## src/rtl/logic_unit_pipe_if.sv

```systemverilog
// Valid/ready bus of the pipelined bitwise logic unit: beat input side and
// registered result output side.
interface logic_unit_pipe_if #(
  parameter int unsigned WIDTH = 8,
  parameter int unsigned CNT_W = 8
);
  logic             in_valid;
  logic             in_ready;
  logic [WIDTH-1:0] in_a;
  logic [WIDTH-1:0] in_b;
  logic [2:0]       in_op;
  logic             in_acc;
  logic             in_last;
  logic             out_valid;
  logic             out_ready;
  logic [WIDTH-1:0] out_data;
  logic             out_red_and;
  logic             out_red_or;
  logic             out_red_xor;
  logic [CNT_W-1:0] out_beats;

  // Producer of beats / consumer of results.
  modport master (
    output in_valid, in_a, in_b, in_op, in_acc, in_last, out_ready,
    input  in_ready, out_valid, out_data, out_red_and, out_red_or,
           out_red_xor, out_beats
  );

  // The logic unit itself.
  modport slave (
    input  in_valid, in_a, in_b, in_op, in_acc, in_last, out_ready,
    output in_ready, out_valid, out_data, out_red_and, out_red_or,
           out_red_xor, out_beats
  );
endinterface

```

## src/rtl/logic_unit_pipe.sv

```systemverilog
// Registered bitwise logic unit. Single beats produce a result directly;
// an accumulate burst folds each beat's B operand into an internal
// accumulator and emits one result on the last beat. The result register
// carries reduction flags and a saturating beat count.
module logic_unit_pipe #(
  parameter int unsigned WIDTH = 8,
  parameter int unsigned CNT_W = 8
) (
  input logic             clk,
  input logic             rst_n,
  logic_unit_pipe_if.slave bus
);

  typedef enum logic {
    IDLE  = 1'b0,
    ACCUM = 1'b1
  } state_e;

  typedef enum logic [2:0] {
    OP_AND  = 3'b000,
    OP_OR   = 3'b001,
    OP_NOT  = 3'b010,
    OP_NAND = 3'b011,
    OP_NOR  = 3'b100,
    OP_XOR  = 3'b101,
    OP_XNOR = 3'b110,
    OP_PASS = 3'b111
  } op_e;

  function automatic logic [WIDTH-1:0] apply_op(
    input op_e              op,
    input logic [WIDTH-1:0] x,
    input logic [WIDTH-1:0] y
  );
    logic [WIDTH-1:0] r;
    case (op)
      OP_AND:  r = x & y;
      OP_OR:   r = x | y;
      OP_NOT:  r = ~x;
      OP_NAND: r = ~(x & y);
      OP_NOR:  r = ~(x | y);
      OP_XOR:  r = x ^ y;
      OP_XNOR: r = ~(x ^ y);
      default: r = x;
    endcase
    return r;
  endfunction

  state_e           state, state_next;
  logic [WIDTH-1:0] acc;
  logic [CNT_W-1:0] cnt;

  logic             out_valid_q;
  logic [WIDTH-1:0] out_data_q;
  logic             red_and_q, red_or_q, red_xor_q;
  logic [CNT_W-1:0] out_beats_q;

  logic             in_ready;
  logic             accept;
  logic             load_out;
  logic             load_acc;
  logic [WIDTH-1:0] operand_x;
  logic [WIDTH-1:0] result;
  logic [CNT_W-1:0] beats_next;

  // Input is accepted whenever the output register is empty or draining.
  assign in_ready = !out_valid_q || bus.out_ready;
  assign accept   = bus.in_valid && in_ready;

  // State register.
  always_ff @(posedge clk) begin
    if (!rst_n) begin
      state <= IDLE;
    end else begin
      state <= state_next;
    end
  end

  // Next-state logic: enter ACCUM on a non-final accumulate beat, leave on the last.
  always_comb begin
    state_next = state;
    case (state)
      IDLE:    if (accept && bus.in_acc && !bus.in_last) state_next = ACCUM;
      ACCUM:   if (accept && bus.in_last) state_next = IDLE;
      default: state_next = IDLE;
    endcase
  end

  // Output/datapath control: operand select, op result, load strobes, beat count.
  always_comb begin
    operand_x  = bus.in_a;
    load_out   = 1'b0;
    load_acc   = 1'b0;
    beats_next = CNT_W'(1);
    case (state)
      IDLE: begin
        load_out = accept && (!bus.in_acc || bus.in_last);
        load_acc = accept && bus.in_acc && !bus.in_last;
      end
      ACCUM: begin
        operand_x  = acc;
        load_out   = accept && bus.in_last;
        load_acc   = accept && !bus.in_last;
        beats_next = (cnt == '1) ? cnt : cnt + CNT_W'(1);
      end
      default: ;
    endcase
    result = apply_op(op_e'(bus.in_op), operand_x, bus.in_b);
  end

  // Accumulator and running beat count for an open burst.
  always_ff @(posedge clk) begin
    if (!rst_n) begin
      acc <= '0;
      cnt <= '0;
    end else if (load_acc) begin
      acc <= result;
      cnt <= beats_next;
    end
  end

  // Result register: load on a result-producing beat, otherwise retire on out_ready.
  always_ff @(posedge clk) begin
    if (!rst_n) begin
      out_valid_q <= 1'b0;
      out_data_q  <= '0;
      red_and_q   <= 1'b0;
      red_or_q    <= 1'b0;
      red_xor_q   <= 1'b0;
      out_beats_q <= '0;
    end else if (load_out) begin
      out_valid_q <= 1'b1;
      out_data_q  <= result;
      red_and_q   <= &result;
      red_or_q    <= |result;
      red_xor_q   <= ^result;
      out_beats_q <= beats_next;
    end else if (bus.out_ready) begin
      out_valid_q <= 1'b0;
    end
  end

  assign bus.in_ready    = in_ready;
  assign bus.out_valid   = out_valid_q;
  assign bus.out_data    = out_data_q;
  assign bus.out_red_and = red_and_q;
  assign bus.out_red_or  = red_or_q;
  assign bus.out_red_xor = red_xor_q;
  assign bus.out_beats   = out_beats_q;

endmodule

```

## src/flat_wrapper.sv

```systemverilog
// flat-port wrapper written by rule: the top's interface ports become plain ports
module logic_unit_pipe_flat 
#(
  parameter int unsigned WIDTH = 8,
  parameter int unsigned CNT_W = 8
)
  (clk, rst_n, bus_in_valid, bus_in_a, bus_in_b, bus_in_op, bus_in_acc, bus_in_last, bus_out_ready, bus_in_ready, bus_out_valid, bus_out_data, bus_out_red_and, bus_out_red_or, bus_out_red_xor, bus_out_beats);
  logic_unit_pipe_if #(.WIDTH(WIDTH), .CNT_W(CNT_W)) bus_i ();
  input logic clk;
  input logic rst_n;
  input wire logic [$bits(bus_i.in_valid)-1:0] bus_in_valid;
  input wire logic [$bits(bus_i.in_a)-1:0] bus_in_a;
  input wire logic [$bits(bus_i.in_b)-1:0] bus_in_b;
  input wire logic [$bits(bus_i.in_op)-1:0] bus_in_op;
  input wire logic [$bits(bus_i.in_acc)-1:0] bus_in_acc;
  input wire logic [$bits(bus_i.in_last)-1:0] bus_in_last;
  input wire logic [$bits(bus_i.out_ready)-1:0] bus_out_ready;
  output wire logic [$bits(bus_i.in_ready)-1:0] bus_in_ready;
  output wire logic [$bits(bus_i.out_valid)-1:0] bus_out_valid;
  output wire logic [$bits(bus_i.out_data)-1:0] bus_out_data;
  output wire logic [$bits(bus_i.out_red_and)-1:0] bus_out_red_and;
  output wire logic [$bits(bus_i.out_red_or)-1:0] bus_out_red_or;
  output wire logic [$bits(bus_i.out_red_xor)-1:0] bus_out_red_xor;
  output wire logic [$bits(bus_i.out_beats)-1:0] bus_out_beats;
  assign bus_i.in_valid = bus_in_valid;
  assign bus_i.in_a = bus_in_a;
  assign bus_i.in_b = bus_in_b;
  assign bus_i.in_op = bus_in_op;
  assign bus_i.in_acc = bus_in_acc;
  assign bus_i.in_last = bus_in_last;
  assign bus_i.out_ready = bus_out_ready;
  assign bus_in_ready = bus_i.in_ready;
  assign bus_out_valid = bus_i.out_valid;
  assign bus_out_data = bus_i.out_data;
  assign bus_out_red_and = bus_i.out_red_and;
  assign bus_out_red_or = bus_i.out_red_or;
  assign bus_out_red_xor = bus_i.out_red_xor;
  assign bus_out_beats = bus_i.out_beats;
  logic_unit_pipe #(.WIDTH(WIDTH), .CNT_W(CNT_W)) u_core (.clk(clk), .rst_n(rst_n), .bus(bus_i));
endmodule
```

## config.mk

```make
export PLATFORM = asap7
export DESIGN_NAME = logic_unit_pipe_flat
export DESIGN_NICKNAME = d
export VERILOG_FILES = /design/src/rtl/logic_unit_pipe_if.sv /design/src/rtl/logic_unit_pipe.sv /design/src/flat_wrapper.sv
export SDC_FILE = /design/constraint.sdc
export NUM_CORES = 1
export LEC_CHECK = 0
export BUFFER_PORTS_ARGS = -buffer_cell BUFx2_ASAP7_75t_R
export CELL_PAD_IN_SITES_DETAIL_PLACEMENT = 1
export CELL_PAD_IN_SITES_GLOBAL_PLACEMENT = 1
export CORE_MARGIN = 1
export CORE_UTILIZATION = 44
export CORNER = BC
export CTS_CLUSTER_DIAMETER = 40
export DETAILED_ROUTE_END_ITERATION = 16
export MAX_ROUTING_LAYER = M5
export PLACE_DENSITY_LB_ADDON = 0.1
export REMOVE_ABC_BUFFERS = 1
export SLEW_MARGIN = 20
export SYNTH_ARGS = -nofsm -noshare
export SYNTH_HDL_FRONTEND = slang
export SYNTH_SLANG_ARGS = --single-unit
```

## constraint.sdc

```tcl
# times in ps, capacitances in fF
create_clock -name clk -period 340 [get_ports clk]
set_clock_uncertainty 15 [all_clocks]
set_input_delay 34 -clock clk [delete_from_list [all_inputs] [get_ports clk]]
set_output_delay 34 -clock clk [all_outputs]
set_load 2 [all_outputs]
```

==> impl_metrics.py, run 1 <==
metrics = {
    "grt": {
        "grt-ovfl-total": 0,
        "global_route.usage.total_pct": 9.67,
        "global_route_wire_length_before_repair_um": 1220,
        "maximum_number_of_pins_on_one_net_before_global_route_repair": 37,
        "first_global_vias": 2699,
    },
    "clock_network": {
        "cts_buffer_depth": 2,
        "clk-insertion-delay-late_ps": 40,
        "tritoncts": "built",
        "clockRootBuffer": "BUFx2_ASAP7_75t_R",
        "clock_sink_count": 37,
        "cts_inserted_buffers": 5,
        "clock_slew_at_reported_path_ffs_ps": 28,
        "h-tree-depth": 2,
        "cts_setup_buffers": 0,
    },
    "drt": {
        "detail_route.wirelength_um": 718,
        "m4WireLength_um": 39,
        "route.detailed.vias_per_inst": 6.81,
        "detail_route.wl_per_cell_um": 1.77,
        "detail_route.first_pass.iterations": 4,
        "drtIter0Drc": 70,
        "route.detailed.drc": 0,
        "drt.antenna.violating_nets": 0,
        "detailroute.wirelength.m3_um": 321,
        "wirelength_m2_um": 336,
        "vias": 2759,
    },
    "floorplan": {
        "floorplan.die_area_um2": 123,
        "dieWidth_um": 11.1,
        "initial_utilization_pct": 45.1,
        "fp.dieH_um": 11.1,
        "rows": 33,
        "ios": 46,
        "core_area_um2": 80.4,
    },
    "placement": {
        "port_buffers": 45,
        "gp_congestion": 0.530,
        "dp_hpwl_um": 533,
    },
    "setup_path": {
        "critPathMaxFanout": 21,
        "worst_ep_required_ps": 356,
        "critical_path_class": "reg2reg",
        "rrSetupSlack_ps": 51,
        "arrival_ps": 305,
        "sort_of_element_at_the_start_of_the_critical_path": "flip-flop",
        "timing.critical_path.to_type": "flip-flop",
        "worstRegToRegCells": 9,
    },
    "synthesis": {
        "syn_inst": 301,
        "avgSynthCellArea_um2": 0.120,
        "netlist.area_leader.share_pct": 29.8,
        "synth.yosys.seq_area_share_pct": 29.8,
        "ys_ff_latch": 37,
        "synthDistinctLibCells": 29,
        "synthesis.area_um2": 36.2,
        "synth_top_cells_by_area": "DFFHQNx1_ASAP7_75t_R 30%, OA211x2_ASAP7_75t_R 17%, NAND2x1_ASAP7_75t_R 9.7%",
        "synthesis.yosys.warnings": 1,
        "synth_top_area_cell": "DFFHQNx1_ASAP7_75t_R",
    },
    "sta": {
        "slew_viol_final": 0,
        "setup_tns_ps": 0,
        "period_share_pct": 85.1,
        "final_report_hold_violation_count": 0,
        "report.final.setup_viol": 0,
        "fmaxAchievable_mhz": 3460,
        "tightestPinTransition_ps": 105,
        "max_slew_margin_pct": 67.2,
        "grt_setup_unrepaired": "no",
        "period_needed_ps": 289,
    },
    "power": {
        "switching_power_mw": 0.138,
        "power_frac_seq_pct": 45.7,
        "power_switching_share_pct": 33.0,
        "power_leakage_nw": 26.3,
        "power.combinational.fraction_pct": 33.4,
        "cell_internal_pwr_mw": 0.281,
        "power-per-cell-area_nw_per_um2": 10300,
        "vdd_ir_drop_max_uv": 2340,
        "clockPowerShare_pct": 20.9,
    },
    "layout": {
        "final_common_cell": "OA211x2_ASAP7_75t_R",
        "share_of_layout_cells_above_drive_strength_1_pct": 44.5,
        "area.growth.synth_to_final_pct": 11.9,
        "final_net_count": 363,
        "post-route-util_pct": 50.4,
        "layout.cells.most_common_list": "53 x OA211x2_ASAP7_75t_R, 52 x BUFx2_ASAP7_75t_R, 40 x NAND2x1_ASAP7_75t_R",
        "insertedDiodeCount": 0,
    },
    "min_path": {
        "worst_hold_path_type": "in2reg",
        "timing.hold.worst_path_depth": 3,
    },
    "outcome": {
        "outcome": "complete, no violations",
    },
    "flow_run": {
        "drv.max_cap_violation_count": 0,
    },
}
[metrics by stage]
step / power [mW] / setup WS [ps] / cell area [um2] / hold WS (ps) / instances
2_1_floorplan: 0.306 / -16.7 / 34.4 / 21.1 / 282
3_3_place_gp: 0.337 / 53.6 / 39.8 / 29.7 / 396
3_5_place_dp: 0.338 / 51.3 / 39.8 / 30.0 / 396
4_1_cts: 0.423 / 50.8 / 40.5 / 0.152 / 405
5_1_grt: 0.434 / 43.3 / 40.5 / 1.50 / 405
6_report: 0.419 / 50.7 / 40.5 / 1.86 / 405
[timing repair]
item	4_1_cts	5_1_grt
hold endpoints to repair	1	0
hold buffers	1	0
resized for setup	0	0
[worst paths after layout]
kind | startpoint | to
setup / recovery | u_core.state | u_core.bus.out_red_xor
setup reg to reg | u_core.state | u_core.bus.out_red_xor
hold reg to reg | u_core.bus.out_red_and | u_core.bus.out_red_and
hold / removal | bus_in_valid | u_core.state
[cells by family after synthesis]
logic type | Yosys count | share of synthesized area (%)
buffers and inverters | 56 | 9.58
AO/OA/AOI/OAI | 78 | 24.2
XOR/XNOR | 10 | 4.55
AND/OR/NAND/NOR | 120 | 31.9
flip-flops | 37 | 29.8
[layer usage]
layer / track usage [%] / up-vias / part of all wire [%]
M1: - / 1146 / -
M2: 19.0 / 1474 / 47
M3: 13.4 / 111 / 45
M4: 1.91 / 28 / 5.4
M5: 1.98 / 0 / 2.9
M6: - / 0 / 0
M7: - / - / 0
[area by class of cell]
| type | count | area [um2] |
|---|---|---|
| Tap cell | 66 | 1.92 |
| Multi-Input combinational cell | 208 | 22.0 |
| Clock inverter | 2 | 0.175 |
| Sequential cell | 37 | 10.8 |
| Clock buffer | 6 | 0.437 |
| Inverter | 37 | 1.62 |
| Fill cell | 589 | 39.8 |
| Timing Repair Buffer | 49 | 3.62 |
[cells in the mapped netlist, drive strengths merged]
library cell  instances
OA211                53
NAND2                40
DFFHQN               37
INV                  37
BUF                  19
AND5                 14
AND3                 12
AND2                 11
OA21                 11
OR2                  11
NOR2                 10
AO21                  8
OR5                   8
OR3                   6
XNOR2                 6
XOR2                  4
AND4                  3
OAI21                 3
OR4                   3
AOI21                 2
AOI211                1
NAND3                 1
NOR3                  1
[power groups by stage]
stage	sequential (mW)	combinational, mW	clock, mW
3_3_place_gp	0.198	0.139	0
4_1_cts	0.192	0.141	0.0908
5_1_grt	0.193	0.147	0.0944
2_1_floorplan	0.200	0.106	0
6_report	0.191	0.140	0.0876
3_5_place_dp	0.198	0.140	0
[flip-flops by register name, indices dropped and copies added, names as in the netlist]
signal	count
u_core.acc	8
u_core.bus.out_beats	8
u_core.bus.out_data	8
u_core.cnt	8
u_core.bus.out_red_and	1
u_core.bus.out_red_or	1
u_core.bus.out_red_xor	1
u_core.bus.out_valid	1
u_core.state	1
[worst max-delay path, cell delays in order, from the launching register on]
cell and delay (ps):
DFFHQNx1_ASAP7_75t_R 42, BUFx3_ASAP7_75t_R 30, AND2x2_ASAP7_75t_R 26, OA211x2_ASAP7_75t_R 22
OA21x2_ASAP7_75t_R 17, OR5x1_ASAP7_75t_R 44, XNOR2x2_ASAP7_75t_R 26, XNOR2x1_ASAP7_75t_R 17
XNOR2x1_ASAP7_75t_R 16, OA211x2_ASAP7_75t_R 19
Power figures use the tool's default switching activity.
==> inputs of run 2 (changes only) <==
--- a/config.mk
+++ b/config.mk
@@ -5,11 +5,12 @@
 export SDC_FILE = /design/constraint.sdc
 export NUM_CORES = 1
 export LEC_CHECK = 0
+export ABC_AREA = 1
 export BUFFER_PORTS_ARGS = -buffer_cell BUFx2_ASAP7_75t_R
 export CELL_PAD_IN_SITES_DETAIL_PLACEMENT = 1
 export CELL_PAD_IN_SITES_GLOBAL_PLACEMENT = 1
 export CORE_MARGIN = 1
-export CORE_UTILIZATION = 44
+export CORE_UTILIZATION = 45
 export CORNER = BC
 export CTS_CLUSTER_DIAMETER = 40
 export DETAILED_ROUTE_END_ITERATION = 16
==> run 2 against run 1 <==
- fmax down 3.1%
- non-clock buffer count down 1
- register-to-register slack worse by 9 ps
- power up 11%
- cell count up 28%
- clock power down 5.1%
- sequential power down 3%
- combinational power up 39%
- final area up 24%
- hold slack better by 6.3 ps
- via count up 16%
- largest cell class unchanged
- largest power group is now combinational logic
- highest routed layer unchanged
==> impl_metrics.py, run 2 <==
metrics = {
    "outcome": {
        "outcome": "complete, no violations",
    },
    "floorplan": {
        "ios": 46,
        "core_area_um2": 97.1,
        "initial_utilization_pct": 46.6,
        "fp.dieH_um": 12.0,
        "floorplan.die_area_um2": 145,
        "rows": 36,
        "dieWidth_um": 12.0,
    },
    "layout": {
        "area.growth.synth_to_final_pct": 11.2,
        "final_common_cell": "INVx1_ASAP7_75t_R",
        "final_net_count": 470,
        "post-route-util_pct": 51.8,
        "layout.cells.most_common_list": "69 x INVx1_ASAP7_75t_R, 52 x NAND2x1_ASAP7_75t_R, 52 x BUFx2_ASAP7_75t_R",
        "insertedDiodeCount": 0,
        "share_of_layout_cells_above_drive_strength_1_pct": 29.7,
    },
    "clock_network": {
        "tritoncts": "built",
        "cts_buffer_depth": 2,
        "clk-insertion-delay-late_ps": 39,
        "h-tree-depth": 2,
        "clock_slew_at_reported_path_ffs_ps": 25,
        "cts.repair.resized": 0,
        "cts_inserted_buffers": 5,
        "cts_setup_buffers": 0,
        "hold_buffers": 0,
        "clockRootBuffer": "BUFx2_ASAP7_75t_R",
        "clock_sink_count": 37,
    },
    "sta": {
        "max_slew_margin_pct": 64.5,
        "period_share_pct": 87.8,
        "tightestPinTransition_ps": 114,
        "period_needed_ps": 299,
        "slew_viol_final": 0,
        "grt_setup_unrepaired": "no",
        "timing.final.ws_setup_ps": 41.5,
        "report.final.setup_viol": 0,
        "final_report_hold_violation_count": 0,
        "fmaxAchievable_mhz": 3350,
    },
    "setup_path": {
        "critical_path_class": "reg2reg",
        "worst_ep_required_ps": 353,
        "critPathMaxFanout": 22,
        "worstReg2RegStart": "u_core.state",
        "sort_of_element_at_the_start_of_the_critical_path": "flip-flop",
        "timing.critical_path.to_type": "flip-flop",
        "rrSetupSlack_ps": 41,
        "r2r-end": "u_core.acc[1]",
        "arrival_ps": 312,
        "worstRegToRegCells": 7,
    },
    "grt": {
        "grt-ovfl-total": 0,
        "global_route.usage.total_pct": 10.6,
        "first_global_vias": 3270,
        "maximum_number_of_pins_on_one_net_before_global_route_repair": 23,
        "global_route_wire_length_before_repair_um": 1560,
    },
    "synthesis": {
        "synth_top_area_cell": "DFFHQNx1_ASAP7_75t_R",
        "synthDistinctLibCells": 30,
        "netlist.area_leader.share_pct": 23.8,
        "top_post_synthesis_cells_by_count": "69 x INVx1_ASAP7_75t_R, 52 x NAND2x1_ASAP7_75t_R, 43 x AOI21x1_ASAP7_75t_R",
        "most_common_cell_in_the_netlist": "INVx1_ASAP7_75t_R",
        "avgSynthCellArea_um2": 0.113,
        "syn_inst": 401,
        "most_used_dff_post_synth": "DFFHQNx1_ASAP7_75t_R",
        "synth_top_cells_by_area": "DFFHQNx1_ASAP7_75t_R 24%, AOI21x1_ASAP7_75t_R 11%, NAND2x1_ASAP7_75t_R 10%",
        "synthesis.yosys.warnings": 1,
        "ys_ff_latch": 37,
        "asyncSetResetFlopFracSynth_pct": 0,
        "synthesis.area_um2": 45.2,
        "synth.yosys.seq_area_share_pct": 23.8,
    },
    "flow_run": {
        "drv.max_cap_violation_count": 0,
    },
    "min_path": {
        "hold_path_startpoint": "rst_n",
        "timing.hold.worst_path_depth": 2,
        "min_delay_worst_endpoint": "u_core.bus.out_valid",
        "worst_hold_path_type": "in2reg",
    },
    "placement": {
        "port_buffers": 45,
        "gp_congestion": 0.578,
        "pre_cts_worst_setup_slack_ps": 53.8,
        "dp_hpwl_um": 757,
    },
    "power": {
        "vdd_ir_drop_max_uv": 3650,
        "power-per-cell-area_nw_per_um2": 9200,
        "power_leakage_nw": 30.6,
    },
    "drt": {
        "drtIter0Drc": 39,
        "vias": 3205,
        "detail_route.wirelength_um": 938,
        "detail_route.first_pass.iterations": 3,
        "detail_route.wl_per_cell_um": 1.81,
        "route.detailed.drc": 0,
        "route.detailed.vias_per_inst": 6.20,
        "drt.antenna.violating_nets": 0,
    },
}
run 2: cell families (layout without fill, tap and decap cells):
kind of cell    Yosys count  count (layout)  share of synthesized area [%]
compound gates          123             123                           30.5
xor+xnor                 11              11                           4.03
buf+inv                  90             134                           10.5
flops                    37              37                           23.8
simple gates            140             140                           31.1
run 2: per-layer routing:
metal,up-vias,wire length (um),part of all wire [%],track usage (%)
M4,30,44,4.7,1.93
M7,-,0,0,-
M3,88,444,47,16.3
M5,0,23,2.5,1.80
M6,0,0,0,-
M1,1358,-,-,-
M2,1729,426,45,19.5
run 2: power by group:
group          total [mW]  switching (mW)  internal (mW)
clock network      0.0831          0.0525         0.0307
logic               0.194           0.116         0.0778
registers           0.186         0.00745          0.178
run 2: cell type report:
class	count	area [um2]
flip-flops and latches	37	10.8
multi-input cells	274	29.7
fillers	764	46.8
clock buffers	7	0.554
inverters	79	3.63
repair buffers	48	3.53
well taps	72	2.10
run 2: critical path, stage by stage (launching register included):
cell and delay [ps]:
DFFHQNx1_ASAP7_75t_R 41, BUFx3_ASAP7_75t_R 33, INVx1_ASAP7_75t_R 26, OA21x2_ASAP7_75t_R 26
AND2x2_ASAP7_75t_R 32, INVx1_ASAP7_75t_R 56, AO21x1_ASAP7_75t_R 33, AOI21x1_ASAP7_75t_R 10
run 2: metrics by stage:
stage	cells	area, um2	hold WS, ps	TNS [ps]	total power [mW]
final	517	50.3	8.20	0	0.463
after global routing	517	50.3	7.50	0	0.481
after CTS	516	50.2	0.0873	0	0.466
after detailed placement	509	49.7	22.1	0	0.388
after global placement	509	49.7	22.1	0	0.385
after floorplan	390	44.1	19.2	-4.14	0.354
run 2: how the worst max path moves through the flow:
stage,endpoint,from,slack [ps],depth (start not counted)
after floorplan,u_core.bus.out_red_xor,u_core.state,-4,10
after global placement,u_core.bus.out_red_xor,u_core.state,58,13
after detailed placement,u_core.acc[1],u_core.state,54,7
after CTS,u_core.acc[0],u_core.state,51,7
after global routing,u_core.acc[1],u_core.state,34,7
final,u_core.acc[1],u_core.state,41,7
==> inputs of run 3 (changes only) <==
--- a/config.mk
+++ b/config.mk
@@ -7,15 +7,13 @@
 export LEC_CHECK = 0
 export ABC_AREA = 1
 export BUFFER_PORTS_ARGS = -buffer_cell BUFx2_ASAP7_75t_R
-export CELL_PAD_IN_SITES_DETAIL_PLACEMENT = 1
-export CELL_PAD_IN_SITES_GLOBAL_PLACEMENT = 1
 export CORE_MARGIN = 1
 export CORE_UTILIZATION = 45
 export CORNER = BC
 export CTS_CLUSTER_DIAMETER = 40
 export DETAILED_ROUTE_END_ITERATION = 16
 export MAX_ROUTING_LAYER = M5
-export PLACE_DENSITY_LB_ADDON = 0.1
+export PLACE_DENSITY = 0.66
 export REMOVE_ABC_BUFFERS = 1
 export SLEW_MARGIN = 20
 export SYNTH_ARGS = -nofsm -noshare
==> run 3 against run 2 <==
- cell count did not move
- fmax rose by 5.6%
- critical path depth did not move
- clock power rose by 4.7%
- hold slack got worse by 1.7 ps
- via count rose by 0.66%
- count of clock-buffer cells in the layout did not move
- combinational power barely moved
- utilization barely moved
- routed wire length fell by 10%
- critical endpoint is now u_core.acc[0]
- largest power group unchanged
==> impl_metrics.py, run 3 (synthesis results as in run 2) <==
metrics = {
    "floorplan": {
        "rows": 36,
        "fp.dieH_um": 12.0,
        "ios": 46,
        "core_area_um2": 97.1,
        "floorplan.die_area_um2": 145,
        "initial_utilization_pct": 46.6,
        "dieWidth_um": 12.0,
    },
    "power": {
        "vdd_ir_drop_max_uv": 2990,
        "power_leakage_nw": 30.6,
        "power-per-cell-area_nw_per_um2": 9240,
    },
    "drt": {
        "route.detailed.drc": 0,
        "route.detailed.vias_per_inst": 6.24,
        "detail_route.wl_per_cell_um": 1.63,
        "detail_route.wirelength_um": 841,
        "detail_route.first_pass.iterations": 2,
        "drt.antenna.violating_nets": 0,
        "drtIter0Drc": 65,
        "vias": 3226,
    },
    "layout": {
        "final_net_count": 469,
        "post-route-util_pct": 51.9,
        "layout.cells.most_common_list": "69 x INVx1_ASAP7_75t_R, 52 x NAND2x1_ASAP7_75t_R, 52 x BUFx2_ASAP7_75t_R",
        "final_common_cell": "INVx1_ASAP7_75t_R",
        "insertedDiodeCount": 0,
        "share_of_layout_cells_above_drive_strength_1_pct": 29.7,
        "area.growth.synth_to_final_pct": 11.3,
    },
    "clock_network": {
        "clock_slew_at_reported_path_ffs_ps": 25,
        "cts_inserted_buffers": 5,
        "clockRootBuffer": "BUFx2_ASAP7_75t_R",
        "clk-insertion-delay-late_ps": 38,
        "clock_sink_count": 37,
        "h-tree-depth": 2,
        "cts.repair.resized": 0,
        "cts_setup_buffers": 0,
        "cts_buffer_depth": 2,
        "tritoncts": "built",
    },
    "sta": {
        "max_slew_margin_pct": 65.5,
        "slew_viol_final": 0,
        "fmaxAchievable_mhz": 3540,
        "period_needed_ps": 283,
        "report.final.setup_viol": 0,
        "period_share_pct": 83.1,
        "hold_ws_ps": 6.48,
        "final_report_hold_violation_count": 0,
        "tightestPinTransition_ps": 110,
        "grt_setup_unrepaired": "no",
    },
    "setup_path": {
        "critPathMaxFanout": 31,
        "arrival_ps": 295,
        "sort_of_element_at_the_start_of_the_critical_path": "flip-flop",
        "crit_path_cell_trace": "BUFx6f -> INVx1 -> OA21x2 -> AND2x2 -> INVx1 -> AO21x1 -> AOI21x1",
        "worst_path_most_repeated_cell": "INVx1_ASAP7_75t_R",
        "cp_slowest_stage_delay_ps": 55,
        "critical_path_class": "reg2reg",
        "critPathSlowestCell": "INVx1_ASAP7_75t_R",
        "worst_ep_required_ps": 353,
        "timing.critical_path.to_type": "flip-flop",
    },
    "grt": {
        "global_route_wire_length_before_repair_um": 1400,
        "first_global_vias": 3006,
        "maximum_number_of_pins_on_one_net_before_global_route_repair": 32,
        "global_route.usage.total_pct": 9.45,
        "grt-ovfl-total": 0,
    },
    "flow_run": {
        "drv.max_cap_violation_count": 0,
    },
    "outcome": {
        "outcome": "complete, no violations",
    },
    "placement": {
        "gp_congestion": 0.605,
        "port_buffers": 45,
        "dp_hpwl_um": 668,
    },
    "min_path": {
        "worst_hold_path_type": "in2reg",
    },
}
run 3: routing by layer:
metal / GRT usage [%] / share of wire, % / wire length [um]
M7: - / 0 / 0
M2: 18.3 / 45 / 379
M5: 1.66 / 2.7 / 23
M4: 1.44 / 5.9 / 50
M6: - / 0 / 0
M3: 13.9 / 46 / 388
run 3: power by group:
group	leakage (nW)	switching (mW)	internal [mW]
clock network	0.397	0.0548	0.0322
logic	24.2	0.115	0.0777
registers	6.03	0.00757	0.178
total	30.6	0.177	0.288
run 3: what timing repair did:
| action | 4_1_cts | 5_1_grt |
|---|---|---|
| hold buffers | 1 | 0 |
| endpoints found under the setup margin | 0 | 0 |
| endpoints found under the hold margin | 1 | 0 |
run 3: worst paths after layout:
check                                end              startpoint  slack (ps)  cells past startpoint
setup / recovery           u_core.acc[0]            u_core.state          57                      7
hold / removal      u_core.bus.out_valid                   rst_n           6                      2
setup reg to reg           u_core.acc[0]            u_core.state          57                      7
hold reg to reg   u_core.bus.out_data[0]  u_core.bus.out_data[0]          22                      1
run 3: area by class of cell:
| class | count | area (um2) |
|---|---|---|
| Timing Repair Buffer | 47 | 3.50 |
| Inverter | 79 | 3.63 |
| Tap cell | 72 | 2.10 |
| Clock inverter | 1 | 0.0729 |
| Fill cell | 531 | 46.7 |
| Multi-Input combinational cell | 274 | 29.7 |
| Sequential cell | 37 | 10.8 |
| Clock buffer | 7 | 0.554 |
run 3: worst max-delay path, delay by kind of cell (launching register included):
kind	cells	cell delay [ps]
buffers and inverters	3	106
and+or+nand+nor	1	33
DFF	1	40
AOI/OAI and AO/OA	3	69
run 3: through the flow:
| step | cell area [um2] | worst slack [ps] | total power, mW | setup TNS (ps) | instances |
|---|---|---|---|---|---|
| after floorplan | 44.1 | -3.66 | 0.354 | -4.14 | 390 |
| after global placement | 49.7 | 66.6 | 0.384 | 0 | 508 |
| after detailed placement | 49.7 | 63.0 | 0.386 | 0 | 508 |
| after CTS | 50.4 | 59.7 | 0.468 | 0 | 517 |
| after global routing | 50.4 | 48.6 | 0.482 | 0 | 517 |
| final | 50.4 | 57.4 | 0.466 | 0 | 517 |
